===== src/rtl/sample_iter_if.sv =====
// Handshake bundle between the bounding-box stage, the sample iterator and the sample-test stage.
// Optional SAMPLE_ITER_COUNT_EN adds the per-triangle sample counter and done pulse.
interface sample_iter_if #(
  parameter int SIGFIG = 24,
  parameter int VERTS  = 3,
  parameter int AXIS   = 3,
  parameter int COLORS = 3
);
  logic signed   [SIGFIG-1:0] tri_R13S   [VERTS][AXIS];
  logic          [SIGFIG-1:0] color_R13U [COLORS];
  logic signed   [SIGFIG-1:0] box_R13S   [2][2];
  logic                       validTri_R13H;
  logic signed   [SIGFIG-1:0] step_R13S;
  logic                       stall_R14H;
  logic                       halt_RnnnnL;
  logic signed   [SIGFIG-1:0] tri_R14S   [VERTS][AXIS];
  logic          [SIGFIG-1:0] color_R14U [COLORS];
  logic signed   [SIGFIG-1:0] sample_R14S [2];
  logic                       validSamp_R14H;
`ifdef SAMPLE_ITER_COUNT_EN
  logic          [15:0]       count_R14U;
  logic                       done_R14H;
`endif

  modport master (
    output tri_R13S, color_R13U, box_R13S, validTri_R13H, step_R13S, stall_R14H,
    input  halt_RnnnnL, tri_R14S, color_R14U, sample_R14S, validSamp_R14H
`ifdef SAMPLE_ITER_COUNT_EN
    , input count_R14U, done_R14H
`endif
  );

  modport slave (
    input  tri_R13S, color_R13U, box_R13S, validTri_R13H, step_R13S, stall_R14H,
    output halt_RnnnnL, tri_R14S, color_R14U, sample_R14S, validSamp_R14H
`ifdef SAMPLE_ITER_COUNT_EN
    , output count_R14U, done_R14H
`endif
  );
endinterface


===== src/rtl/sample_iter_ctrl.sv =====
// Walks every sample position of a triangle's bounding box in raster order, one per cycle.
// Define SAMPLE_ITER_COUNT_EN to add count_R14U / done_R14H.
module sample_iter_ctrl #(
  parameter int SIGFIG = 24,
  parameter int RADIX  = 10,
  parameter int VERTS  = 3,
  parameter int AXIS   = 3,
  parameter int COLORS = 3
) (
  input  logic            clk,
  input  logic            rst,
  sample_iter_if.slave    bus
);

  // Positions are compared as raw fixed-point integers, so RADIX only names the format.
  if (RADIX < 0 || RADIX >= SIGFIG) begin : g_radix_out_of_range
  end

  typedef enum logic {WAIT, TEST} state_t;

  state_t                     state;
  logic signed [SIGFIG-1:0]   tri_p1    [VERTS][AXIS];
  logic        [SIGFIG-1:0]   color_p1  [COLORS];
  logic signed [SIGFIG-1:0]   sample_p1 [2];
  logic signed [SIGFIG-1:0]   llx_p1, urx_p1, ury_p1, step_p1;
  logic                       vld_p1;

  logic signed [SIGFIG:0]     nx, ny, urx_ext, ury_ext;
  logic                       x_over, y_over, last, halt, accept, advance;

  function automatic logic [15:0] sat_inc16(input logic [15:0] v);
    return (v == 16'hFFFF) ? v : v + 16'd1;
  endfunction

  // One extra bit keeps x+step / y+step from wrapping near the top of the range.
  always_comb begin
    nx      = {sample_p1[0][SIGFIG-1], sample_p1[0]} + {step_p1[SIGFIG-1], step_p1};
    ny      = {sample_p1[1][SIGFIG-1], sample_p1[1]} + {step_p1[SIGFIG-1], step_p1};
    urx_ext = {urx_p1[SIGFIG-1], urx_p1};
    ury_ext = {ury_p1[SIGFIG-1], ury_p1};
    x_over  = nx > urx_ext;
    y_over  = ny > ury_ext;
    last    = x_over && y_over;
    advance = (state == TEST) && !bus.stall_R14H;
    halt    = (state == WAIT) || (advance && last);
    accept  = bus.validTri_R13H && halt;
  end

  always_ff @(posedge clk) begin
    if (rst) begin
      state     <= WAIT;
      vld_p1    <= 1'b0;
      tri_p1    <= '{default: '0};
      color_p1  <= '{default: '0};
      sample_p1 <= '{default: '0};
      llx_p1    <= '0;
      urx_p1    <= '0;
      ury_p1    <= '0;
      step_p1   <= '0;
    end else if (accept) begin
      state        <= TEST;
      vld_p1       <= 1'b1;
      tri_p1       <= bus.tri_R13S;
      color_p1     <= bus.color_R13U;
      sample_p1[0] <= bus.box_R13S[0][0];
      sample_p1[1] <= bus.box_R13S[0][1];
      llx_p1       <= bus.box_R13S[0][0];
      urx_p1       <= bus.box_R13S[1][0];
      ury_p1       <= bus.box_R13S[1][1];
      step_p1      <= bus.step_R13S;
    end else if (advance) begin
      if (last) begin
        state  <= WAIT;
        vld_p1 <= 1'b0;
      end else if (!x_over) begin
        sample_p1[0] <= nx[SIGFIG-1:0];
      end else begin
        sample_p1[0] <= llx_p1;
        sample_p1[1] <= ny[SIGFIG-1:0];
      end
    end
  end

`ifdef SAMPLE_ITER_COUNT_EN
  logic [15:0] count_p1;
  logic        done_p1;

  always_ff @(posedge clk) begin
    if (rst) begin
      count_p1 <= '0;
      done_p1  <= 1'b0;
    end else begin
      done_p1 <= advance && last;
      if (accept)
        count_p1 <= '0;
      else if (advance)
        count_p1 <= sat_inc16(count_p1);
    end
  end

  assign bus.count_R14U = count_p1;
  assign bus.done_R14H  = done_p1;
`endif

  assign bus.halt_RnnnnL    = halt;
  assign bus.tri_R14S       = tri_p1;
  assign bus.color_R14U     = color_p1;
  assign bus.sample_R14S    = sample_p1;
  assign bus.validSamp_R14H = vld_p1;

endmodule


===== src/flat_wrapper.sv =====
// flat-port wrapper written by rule: the top's interface ports become plain ports
module sample_iter_ctrl_flat 
#(
  parameter int SIGFIG = 24,
  parameter int RADIX  = 10,
  parameter int VERTS  = 3,
  parameter int AXIS   = 3,
  parameter int COLORS = 3
)
  (clk, rst, bus_tri_R13S, bus_color_R13U, bus_box_R13S, bus_validTri_R13H, bus_step_R13S, bus_stall_R14H, bus_halt_RnnnnL, bus_tri_R14S, bus_color_R14U, bus_sample_R14S, bus_validSamp_R14H);
  sample_iter_if #(.SIGFIG(SIGFIG), .VERTS(VERTS), .AXIS(AXIS), .COLORS(COLORS)) bus_i ();
  input  logic clk;
  input  logic rst;
  input wire logic [$bits(bus_i.tri_R13S)-1:0] bus_tri_R13S;
  input wire logic [$bits(bus_i.color_R13U)-1:0] bus_color_R13U;
  input wire logic [$bits(bus_i.box_R13S)-1:0] bus_box_R13S;
  input wire logic [$bits(bus_i.validTri_R13H)-1:0] bus_validTri_R13H;
  input wire logic [$bits(bus_i.step_R13S)-1:0] bus_step_R13S;
  input wire logic [$bits(bus_i.stall_R14H)-1:0] bus_stall_R14H;
  output wire logic [$bits(bus_i.halt_RnnnnL)-1:0] bus_halt_RnnnnL;
  output wire logic [$bits(bus_i.tri_R14S)-1:0] bus_tri_R14S;
  output wire logic [$bits(bus_i.color_R14U)-1:0] bus_color_R14U;
  output wire logic [$bits(bus_i.sample_R14S)-1:0] bus_sample_R14S;
  output wire logic [$bits(bus_i.validSamp_R14H)-1:0] bus_validSamp_R14H;
  assign bus_i.tri_R13S = {>>{bus_tri_R13S}};
  assign bus_i.color_R13U = {>>{bus_color_R13U}};
  assign bus_i.box_R13S = {>>{bus_box_R13S}};
  assign bus_i.validTri_R13H = bus_validTri_R13H;
  assign bus_i.step_R13S = bus_step_R13S;
  assign bus_i.stall_R14H = bus_stall_R14H;
  assign bus_halt_RnnnnL = bus_i.halt_RnnnnL;
  assign bus_tri_R14S = {>>{bus_i.tri_R14S}};
  assign bus_color_R14U = {>>{bus_i.color_R14U}};
  assign bus_sample_R14S = {>>{bus_i.sample_R14S}};
  assign bus_validSamp_R14H = bus_i.validSamp_R14H;
  sample_iter_ctrl #(.SIGFIG(SIGFIG), .RADIX(RADIX), .VERTS(VERTS), .AXIS(AXIS), .COLORS(COLORS)) u_core (.clk(clk), .rst(rst), .bus(bus_i));
endmodule

===== config.mk =====
export PLATFORM = asap7
export DESIGN_NAME = sample_iter_ctrl_flat
export DESIGN_NICKNAME = d
export VERILOG_FILES = /design/src/rtl/sample_iter_if.sv /design/src/rtl/sample_iter_ctrl.sv /design/src/flat_wrapper.sv
export SDC_FILE = /design/constraint.sdc
export NUM_CORES = 1
export LEC_CHECK = 0
export BUFFER_PORTS_ARGS = -buffer_cell BUFx2_ASAP7_75t_R
export CAP_MARGIN = 20
export CORE_MARGIN = 1.2
export CORE_UTILIZATION = 44
export CORNER = TC
export DETAILED_ROUTE_END_ITERATION = 12
export PLACE_DENSITY_LB_ADDON = 0.25
export SYNTH_ARGS = -nofsm -noshare
export SYNTH_HDL_FRONTEND = slang
export SYNTH_SLANG_ARGS = --single-unit

===== constraint.sdc =====
# times in ps, capacitances in fF
create_clock -name clk -period 1024 [get_ports clk]
set_input_delay 204.8 -clock clk [delete_from_list [all_inputs] [get_ports clk]]
set_output_delay 204.8 -clock clk [all_outputs]
set_load 1 [all_outputs]

==> qor.yml, run 1 <==
status:
  status: "finished clean"
logic_synthesis:
  synth_cells: 2570
  synthArstFlopShare_pct: 0
  synth.distinct_cells: 45
  ys_seq_area_share_pct: 38.06
  ys.warnings.count: 1
  synthFlopType: "DFFHQNx1"
  syn_area_um2: 331.8
  synth_nets: 2986
  ys_seq_elements: 433
  syn_avg_cell_area_um2: 0.1291
worst_setup_path:
  cpPeakStageDelay_ps: 80
  reg2regPathDepth: 25
  crit_family: "compound AO/OA/AOI/OAI gates"
  cp-end-kind: "output pin"
  cp_data_required_time_ps: 819
  worstPathArrival_ps: 797
  worstPathMaxFanout: 6
  cp_cell_sequence: "XOR2x2, AND4x1, NAND2x1, AO21x2, AO31x2, OA21x2, MAJx2, MAJx2, INVx1, FAx1, XNOR2x2, AO221x1, OR3x1, NOR2x1, AND3x1, NAND3x1, OA31x2, OA31x2, AND5x1, AO21x1, BUFx2"
  crit_path_start_kind: "flip-flop"
  worstSetupPathType: "reg -> out"
  cpMaxStageDelayCell: "DFFHQNx1"
  path_depth: 21
  worst-path-buf-inv: 2
timing:
  fmax_mhz: 998.0
  finalSetupViolCount: 0
  finalHoldViolations: 0
  holdWs_ps: 54.33
  relSlewSlack_pct: 8.450
  drv_slew: 0
  tightest_slew_ps: 293.0
  period_needed_ps: 1002
  min_period_over_period_pct: 97.85
  fin_setup_tns_ps: 0
  fin_worst_skew_ps: 15.24
placement:
  gp_congestion: 0.6102
  place_inst: 3418
  hpwlAfterDp_mm: 7.737
  port_buffers: 749
pwr:
  ir_drop_mv: 3.194
  power.density_nw_per_um2: 4917
  sw_frac_of_total_pct: 34.25
  intPower_w: 0.001281
  switching_power_w: 0.0006676
  power_frac_comb_pct: 44.9
  p_seq_share_pct: 36.5
  power_frac_clock_pct: 18.6
  p_leak_nw: 356.3
routing:
  first_iter_violations: 754
  wl_m3_mm: 4.395
  drt-m2-wl_mm: 3.468
  routedWlPerCell_um: 2.838
  routed_wl_mm: 9.926
  drc: 0
  via_per_inst: 7.590
  ant_nets: 0
  wl_m4_mm: 1.316
  dr.pass1.iters: 5
  via_count: 26550
clock_tree:
  cts_tree: "built"
  htree_levels: 1
  cts_max_path_buffers: 3
  clk_latency_ps: 101
  hold_buffers: 0
  cts_sinks: 433
  cts_root_buffer: "BUFx8"
  cts.clk_slew.worst_paths_ps: 17
  numCtsBuffers: 25
floorplanning:
  io_pins: 750
  die-area_um2: 891.5
  rows: 101
  fp.dieH_um: 29.86
  die_w_um: 29.86
  core_area_um2: 746.6
  initial_core_util_pct: 44.44
hold_path:
  hold_class: "reg -> reg"
  holdPathStages: 1
final_layout:
  drive_above_1_share_pct: 61.63
  final_cell_mix: "BUFx2, DFFHQNx1, INVx1, OA211x2, OR2x2"
  nNetsFinal: 3647
  antenna_cells: 0
  final_common_cell: "BUFx2"
  areaGrowthSynthToFinish_pct: 19.48
  instances_no_fill: 3498
global_route:
  grt_pass1_wl_mm: 14.30
  grt_overflow: 0
  grt_usage_pct: 12.60
  grt_max_degree: 136
  grt_pass1_vias: 23660
run:
  cap_violations: 0
## worst paths after layout
path,endpoint,slack (ps),start
setup / recovery,bus_halt_RnnnnL,22,u_core.bus.sample_R14S[8]
hold / removal,u_core.llx_p1[3],54,u_core.llx_p1[3]
setup reg to reg,u_core.bus.tri_R14S[80],107,u_core.bus.sample_R14S[8]
hold reg to reg,u_core.llx_p1[3],54,u_core.llx_p1[3]
## power groups by stage
stage                     sequential [W]  combinational (W)  clock [W]
after global routing            0.000715           0.000913   0.000380
after CTS                       0.000713           0.000865   0.000366
final                           0.000711           0.000876   0.000363
after floorplan                 0.000705           0.000696          0
after global placement          0.000732           0.000843          0
after detailed placement        0.000734           0.000849          0
## per-stage QoR
step	power (W)	area (µm²)	setup slack, ps	utilization, %
after global routing	0.002008	396.4	-2.622	53.09
after detailed placement	0.001583	382.8	66.09	51.27
after floorplan	0.001401	331.8	161.4	-
after CTS	0.001944	394.3	0.8030	52.81
after global placement	0.001575	382.8	78.99	51.27
final	0.001949	396.4	22.02	53.09
## cell families (layout without fill, tap and decap cells)
kind of cell,Yosys count,in the layout,synth area share [%]
AOI/OAI and AO/OA,675,675,24.62
xor gates and xnor gates,152,152,7.401
adders and majority gates,43,43,1.789
buffers and inverters,589,1264,9.625
DFF,433,433,38.06
and+or+nand+nor,678,678,18.50
## per-layer routing
layer  up-vias  GRT usage [%]  share of wire [%]
M7           -              0                  0
M6           0              0              0.010
M5          10          5.196                7.5
M4         552          5.840                 13
M3        1969          24.02                 44
M2       14060          27.13                 35
M1        9955              -                  -
## sequential cells by signal, summed over array words and instances (netlist names)
signal	cells
u_core.bus.tri_R14S	216
u_core.bus.validSamp_R14H	1
u_core.bus.color_R14U	72
u_core.urx_p1	24
u_core.llx_p1	24
u_core.ury_p1	24
u_core.step_p1	24
u_core.bus.sample_R14S	48
## synth_stat cells (6+ instances only)
library cell | n | share of area, %
DFFHQNx1 | 433 | 38
INVx1 | 404 | 5.3
OA211x2 | 403 | 14
OR2x2 | 342 | 9.0
BUFx2 | 156 | 3.4
NAND2x1 | 118 | 3.1
OA21x2 | 109 | 3.4
XNOR2x2 | 73 | 3.5
XOR2x2 | 67 | 3.2
AND2x2 | 50 | 1.3
MAJx2 | 39 | 1.5
OR4x1 | 36 | 1.1
OR3x1 | 34 | 0.90
AO221x1 | 30 | 1.3
AND4x1 | 28 | 0.86
NOR2x1 | 25 | 0.66
AO21x1 | 24 | 0.63
BUFx3 | 20 | 0.53
OAI21x1 | 19 | 0.67
AOI211x1 | 17 | 0.90
AND3x1 | 16 | 0.42
OA22x2 | 13 | 0.57
AND5x1 | 11 | 0.39
XNOR2x1 | 11 | 0.58
OR5x1 | 10 | 0.35
AO211x2 | 9 | 0.63
AOI21x1 | 9 | 0.32
OAI22x1 | 9 | 0.40
AO32x1 | 6 | 0.21
BUFx4f | 6 | 0.21
## final cells by class
class | count | area (µm²)
fill | 3850 | 350.2
multi-input combinational | 1548 | 173.6
sequential | 433 | 126.5
timing repair buffer | 819 | 61.72
inverter | 404 | 17.71
clock buffer | 34 | 8.719
tap | 253 | 7.377
clock inverter | 7 | 0.7436
## what timing repair did
| action | 4_1_cts | 5_1_grt |
|---|---|---|
| setup endpoints to repair | 1 | 1 |
| setup buffers | 20 | 18 |
| endpoints found under the hold margin | 0 | 0 |
| pin swaps | 2 | 3 |
| resized for setup | 13 | 5 |
No activity file was read; power rests on OpenSTA's default activity.
==> inputs of run 2 (changes only) <==
--- a/config.mk
+++ b/config.mk
@@ -7,6 +7,7 @@
 export LEC_CHECK = 0
 export BUFFER_PORTS_ARGS = -buffer_cell BUFx2_ASAP7_75t_R
 export CAP_MARGIN = 20
+export CORE_ASPECT_RATIO = 1.25
 export CORE_MARGIN = 1.2
 export CORE_UTILIZATION = 44
 export CORNER = TC
==> constraint.sdc (replaced) <==
# times in ps, capacitances in fF
create_clock -name clk -period 1038 [get_ports clk]
set_input_delay 207.6 -clock clk [delete_from_list [all_inputs] [get_ports clk]]
set_output_delay 207.6 -clock clk [all_outputs]
set_load 1 [all_outputs]
==> run 2 against run 1 <==
- clock skew fell by 1.8 ps
- clock power rose by 2%
- combinational power fell by 2%
- power fell by 0.86%
- worst hold slack improved by 3.6 ps
- wire length fell by 2.8%
- critical path type unchanged
- setup slack got worse by 4.5 ps
- sequential power fell by 2%
- non-clock buffer count rose by 5
- register-to-register slack got worse by 22 ps
- critical path depth did not move
- first-iteration DRC count rose by 3.4%
==> qor.yml, run 2 (synthesized netlist as in run 1, its figures left out) <==
worst_setup_path:
  worstSetupPathType: "reg -> out"
  cpMaxStageDelayCell: "DFFHQNx2"
  worst-path-buf-inv: 2
  worstPathArrival_ps: 813
  cp-end-kind: "output pin"
  cpPeakStageDelay_ps: 72
  cp_cell_sequence: "XOR2x2, NAND2x1, OR3x2, AO21x1, AO31x2, OA21x2, MAJx2, MAJx2, INVx1, FAx1, XNOR2x2, AO221x1, OR3x1, NOR2x1, AND3x1, NAND3x1, OA31x2, OA31x2, AND5x1, AO21x1, BUFx2"
  crit_family: "compound AO/OA/AOI/OAI gates"
  crit_path_start_kind: "flip-flop"
  cp_data_required_time_ps: 830
  worstPathMaxFanout: 6
final_layout:
  fin_area_um2: 395.7
  drive_above_1_share_pct: 61.55
  areaGrowthSynthToFinish_pct: 19.29
  antenna_cells: 0
  final_core_util_pct: 52.91
  nFillCells: 3811
  nNetsFinal: 3650
  final_common_cell: "BUFx2"
  largest_reg_flops: 216
  final_cell_mix: "BUFx2, DFFHQNx1, INVx1, OA211x2, OR2x2"
floorplanning:
  die_w_um: 26.96
  core_area_um2: 748.0
  fp.dieH_um: 33.10
  rows: 113
  die-area_um2: 892.3
  io_pins: 750
  initial_core_util_pct: 44.35
pwr:
  power.density_nw_per_um2: 4882
  ir_drop_mv: 1.664
  total_power_w: 0.001932
  p_leak_nw: 356.5
timing:
  min_period_over_period_pct: 98.31
  fmax_mhz: 979.9
  period_needed_ps: 1020
  relSlewSlack_pct: 7.381
  holdWs_ps: 57.90
  drv_slew: 0
  fin_worst_skew_ps: 13.39
  tightest_slew_ps: 296.4
  finalHoldViolations: 0
  setup_slack_ps: 17.50
  finalSetupViolCount: 0
routing:
  drc: 0
  via_per_inst: 7.560
  via_count: 26250
  dr.pass1.iters: 6
  first_iter_violations: 780
  routedWlPerCell_um: 2.780
  routed_wl_mm: 9.652
  ant_nets: 0
clock_tree:
  cts_max_path_buffers: 3
  clk_latency_ps: 99
  hold_buffers: 0
  cts_sinks: 433
  cts_root_buffer: "BUFx8"
  cts.clk_slew.worst_paths_ps: 19
  htree_levels: 1
  numCtsBuffers: 23
  cts_tree: "built"
run:
  cap_violations: 0
global_route:
  grt_pass1_wl_mm: 13.98
  grt_pass1_vias: 23750
  grt_max_degree: 128
  grt_usage_pct: 12.28
  grt_overflow: 0
placement:
  hpwlAfterDp_mm: 7.568
  dpl_cell_area_um2: 381.9
  place_ws_ps: 86.27
  port_buffers: 749
  gp_congestion: 0.6089
status:
  status: "finished clean"
hold_path:
  hold_class: "reg -> reg"
## run 2: worst paths after layout
path                             startpoint  depth (start not counted)                      end  slack (ps)
setup / recovery  u_core.bus.sample_R14S[4]                         21          bus_halt_RnnnnL          18
hold / removal             u_core.llx_p1[3]                          1         u_core.llx_p1[3]          58
setup reg to reg          u_core.step_p1[5]                         19  u_core.bus.tri_R14S[86]          85
hold reg to reg            u_core.llx_p1[3]                          1         u_core.llx_p1[3]          58
## run 2: layout make-up
class	instances	area (µm²)	share of cell area [%]
clock buffer	35	9.696	2.450
clock inverter	2	0.1750	0.04421
inverter	404	17.71	4.476
multi-input combinational	1548	173.6	43.86
sequential	433	126.5	31.96
tap	226	6.590	1.665
timing repair buffer	824	61.51	15.54
## run 2: what timing repair did
item / 4_1_cts / 5_1_grt
cloned: 0 / 0
setup buffers: 9 / 34
endpoints found under the setup margin: 1 / 1
gates resized for setup: 7 / 8
pin swaps: 2 / 3
## run 2: report_power, final
part | leakage [nW] | internal [W] | switching (W)
Clock | 15.3 | 0.000198 | 0.000173
Combinational | 242 | 0.000447 | 0.000414
Sequential | 98.8 | 0.000638 | 0.0000627
Total | 357 | 0.00128 | 0.000649
## run 2: stage by stage
step | setup TNS [ps] | instances
floorplan | 0 | 2570
global placement | 0 | 3392
detailed placement | 0 | 3392
CTS | 0 | 3438
global route | -0.9666 | 3472
finish | 0 | 3472
## run 2: per-layer routing
layer	up-vias	part of all wire [%]	track usage, %	wire [µm]
M1	9960	-	-	-
M2	14000	35	26.34	3399
M3	1893	45	23.51	4316
M4	387	15	6.550	1423
M5	6	5.3	3.965	507
M6	0	0.041	0	4
M7	-	0	0	0
==> inputs of run 3 (changes only) <==
--- a/config.mk
+++ b/config.mk
@@ -12,6 +12,7 @@
 export CORE_UTILIZATION = 44
 export CORNER = TC
 export DETAILED_ROUTE_END_ITERATION = 12
+export HOLD_SLACK_MARGIN = 12.0
 export PLACE_DENSITY_LB_ADDON = 0.25
 export SYNTH_ARGS = -nofsm -noshare
 export SYNTH_HDL_FRONTEND = slang
==> constraint.sdc (replaced) <==
# times in ps, capacitances in fF
create_clock -name clk -period 1038 [get_ports clk]
set_input_delay 51.9 -clock clk [delete_from_list [all_inputs] [get_ports clk]]
set_output_delay 51.9 -clock clk [all_outputs]
set_load 1 [all_outputs]
==> run 3 against run 2 <==
- clock skew fell by 1.7 ps
- sequential power grew 1%
- combinational power up 2%
- count of clock-buffer cells in the layout shrank 2
- fmax grew 2.9%
- cell area is 9.0% higher
- clock power hardly changed
- highest routed layer is now M5
==> qor.yml, run 3 (synthesized netlist as in run 1, its figures left out) <==
clock_tree:
  clk_latency_ps: 100
  numCtsBuffers: 24
  cts_root_buffer: "BUFx8"
  cts_sinks: 433
  cts_max_path_buffers: 3
  cts.clk_slew.worst_paths_ps: 18
  htree_levels: 1
  cts_tree: "built"
final_layout:
  nFillCells: 3583
  antenna_cells: 0
  fin_area_um2: 431.4
  multi_input_comb_area_um2: 173.6
  nNetsFinal: 4137
  instances_no_fill: 3964
  final_common_cell: "BUFx2"
  largest_reg_flops: 216
  areaGrowthSynthToFinish_pct: 30.04
  drive_above_1_share_pct: 66.21
  final_cell_mix: "BUFx2, DFFHQNx1, INVx1, OA211x2, OR2x2"
  regArea_um2: 126.3
floorplanning:
  die-area_um2: 892.3
  fp.dieH_um: 33.10
  initial_core_util_pct: 44.35
  core_area_um2: 748.0
  die_w_um: 26.96
  io_pins: 750
  rows: 113
pwr:
  power.density_nw_per_um2: 4542
  ir_drop_mv: 2.009
  p_leak_nw: 386.8
global_route:
  grt_pass1_vias: 26720
  grt_max_degree: 168
  grt_pass1_wl_mm: 14.84
  grt_usage_pct: 12.78
  grt_overflow: 0
timing:
  tightest_slew_ps: 317.5
  fmax_mhz: 1009
  finalHoldViolations: 0
  holdWs_ps: 16.53
  finalSetupViolCount: 0
  setup_slack_ps: 46.74
  fin_worst_skew_ps: 11.72
  min_period_over_period_pct: 95.50
  period_needed_ps: 991.3
  rsz0062_at_grt: "no"
  drv_slew: 0
  relSlewSlack_pct: 0.7700
  fin_setup_tns_ps: 0
routing:
  drc: 0
  routed_wl_mm: 9.986
  via_per_inst: 7.243
  first_iter_violations: 788
  ant_nets: 0
  routedWlPerCell_um: 2.519
  dr.pass1.iters: 5
  via_count: 28710
worst_setup_path:
  crit_path_start_kind: "flip-flop"
  worstSetupPathType: "reg -> reg"
  cpMaxStageDelayCell: "DFFHQNx1"
  cpPeakStageDelay_ps: 98
  cp_data_required_time_ps: 1116
  worstPathMaxFanout: 144
  cp-end-kind: "flip-flop"
  cp_cell_sequence: "XOR2x2, NAND2x1, OR3x1, AO21x1, AO31x2, OA21x2, MAJx2, MAJx2, INVx1, FAx1, XOR2x2, AOI211x1, AND2x2, OA211x2, OA31x2, AND2x2, AOI22x1, BUFx6f, OR2x2, OA211x2"
  worstPathArrival_ps: 1070
status:
  status: "finished clean"
placement:
  place_ws_ps: 95.76
  place_inst: 3378
  dpl_cell_area_um2: 380.8
  port_buffers: 749
  hpwlAfterDp_mm: 7.453
  gp_congestion: 0.6085
run:
  cap_violations: 0
hold_path:
  hold_class: "in -> reg"
==> run 3: changes by cell type in the layout (fill, tap and decap cells not counted), sizes merged <==
| cell | before | now |
|---|---|---|
| BUF | 859 | 1343 |
| CKINVDC | 0 | 3 |
| INV | 406 | 411 |
==> run 3: final cells by class <==
type                            count  share of cell area (%)
Clock buffer                       33                   2.089
Sequential cell                   433                   29.27
Tap cell                          226                   1.528
Clock inverter                     10                  0.3751
Inverter                          404                   4.106
Timing Repair Buffer             1310                   22.40
Multi-Input combinational cell   1548                   40.23
==> run 3: worst paths after layout <==
check / from / endpoint / slack (ps) / depth (start not counted)
worst max register to register: u_core.step_p1[5] / u_core.bus.color_R14U[19] / 47 / 20
worst max-delay path: u_core.step_p1[5] / u_core.bus.color_R14U[19] / 47 / 20
worst min-delay path: bus_box_R13S[68] / u_core.bus.sample_R14S[20] / 17 / 4
worst min register to register: u_core.llx_p1[3] / u_core.llx_p1[3] / 54 / 1
==> run 3: layer usage <==
| layer | share of wire [%] | GRT usage (%) | up-vias | wire [µm] |
|---|---|---|---|---|
| M7 | 0 | 0 | - | 0 |
| M6 | 0 | 0 | 0 | 0 |
| M5 | 4.3 | 3.604 | 0 | 432 |
| M4 | 14 | 5.501 | 377 | 1375 |
| M3 | 47 | 25.33 | 2203 | 4648 |
| M2 | 35 | 28.06 | 15190 | 3530 |
| M1 | - | - | 10940 | - |
==> run 3: through the flow <==
stage / power, W / utilization [%]
3_5_place_dp: 0.001556 / 50.92
6_report: 0.001960 / 57.68
2_1_floorplan: 0.001382 / -
5_1_grt: 0.002016 / 57.68
4_1_cts: 0.001956 / 57.54
3_3_place_gp: 0.001546 / 50.92
==> run 3: timing repair <==
| action | in CTS | in global routing |
|---|---|---|
| setup buffers | 0 | 0 |
| resized for setup | 0 | 0 |
| endpoints found under the hold margin | 433 | 9 |
| hold buffers | 534 | 8 |
==> run 3: power by group <==
part / switching, W / total [W] / internal [W]
combinational: 0.000416 / 0.000881 / 0.000465
sequential: 0.0000709 / 0.000708 / 0.000637
clock: 0.000182 / 0.000370 / 0.000188
total: 0.000669 / 0.00196 / 0.00129
==> run 3: worst max-delay path, delay by kind of cell (launching register included) <==
kind | cells | cell delay (ps)
AOI/OAI and AO/OA | 8 | 255
DFF | 1 | 98
xor gates and xnor gates | 2 | 121
and+or+nand+nor | 5 | 188
adders and majority gates | 3 | 139
buffers and inverters | 2 | 74
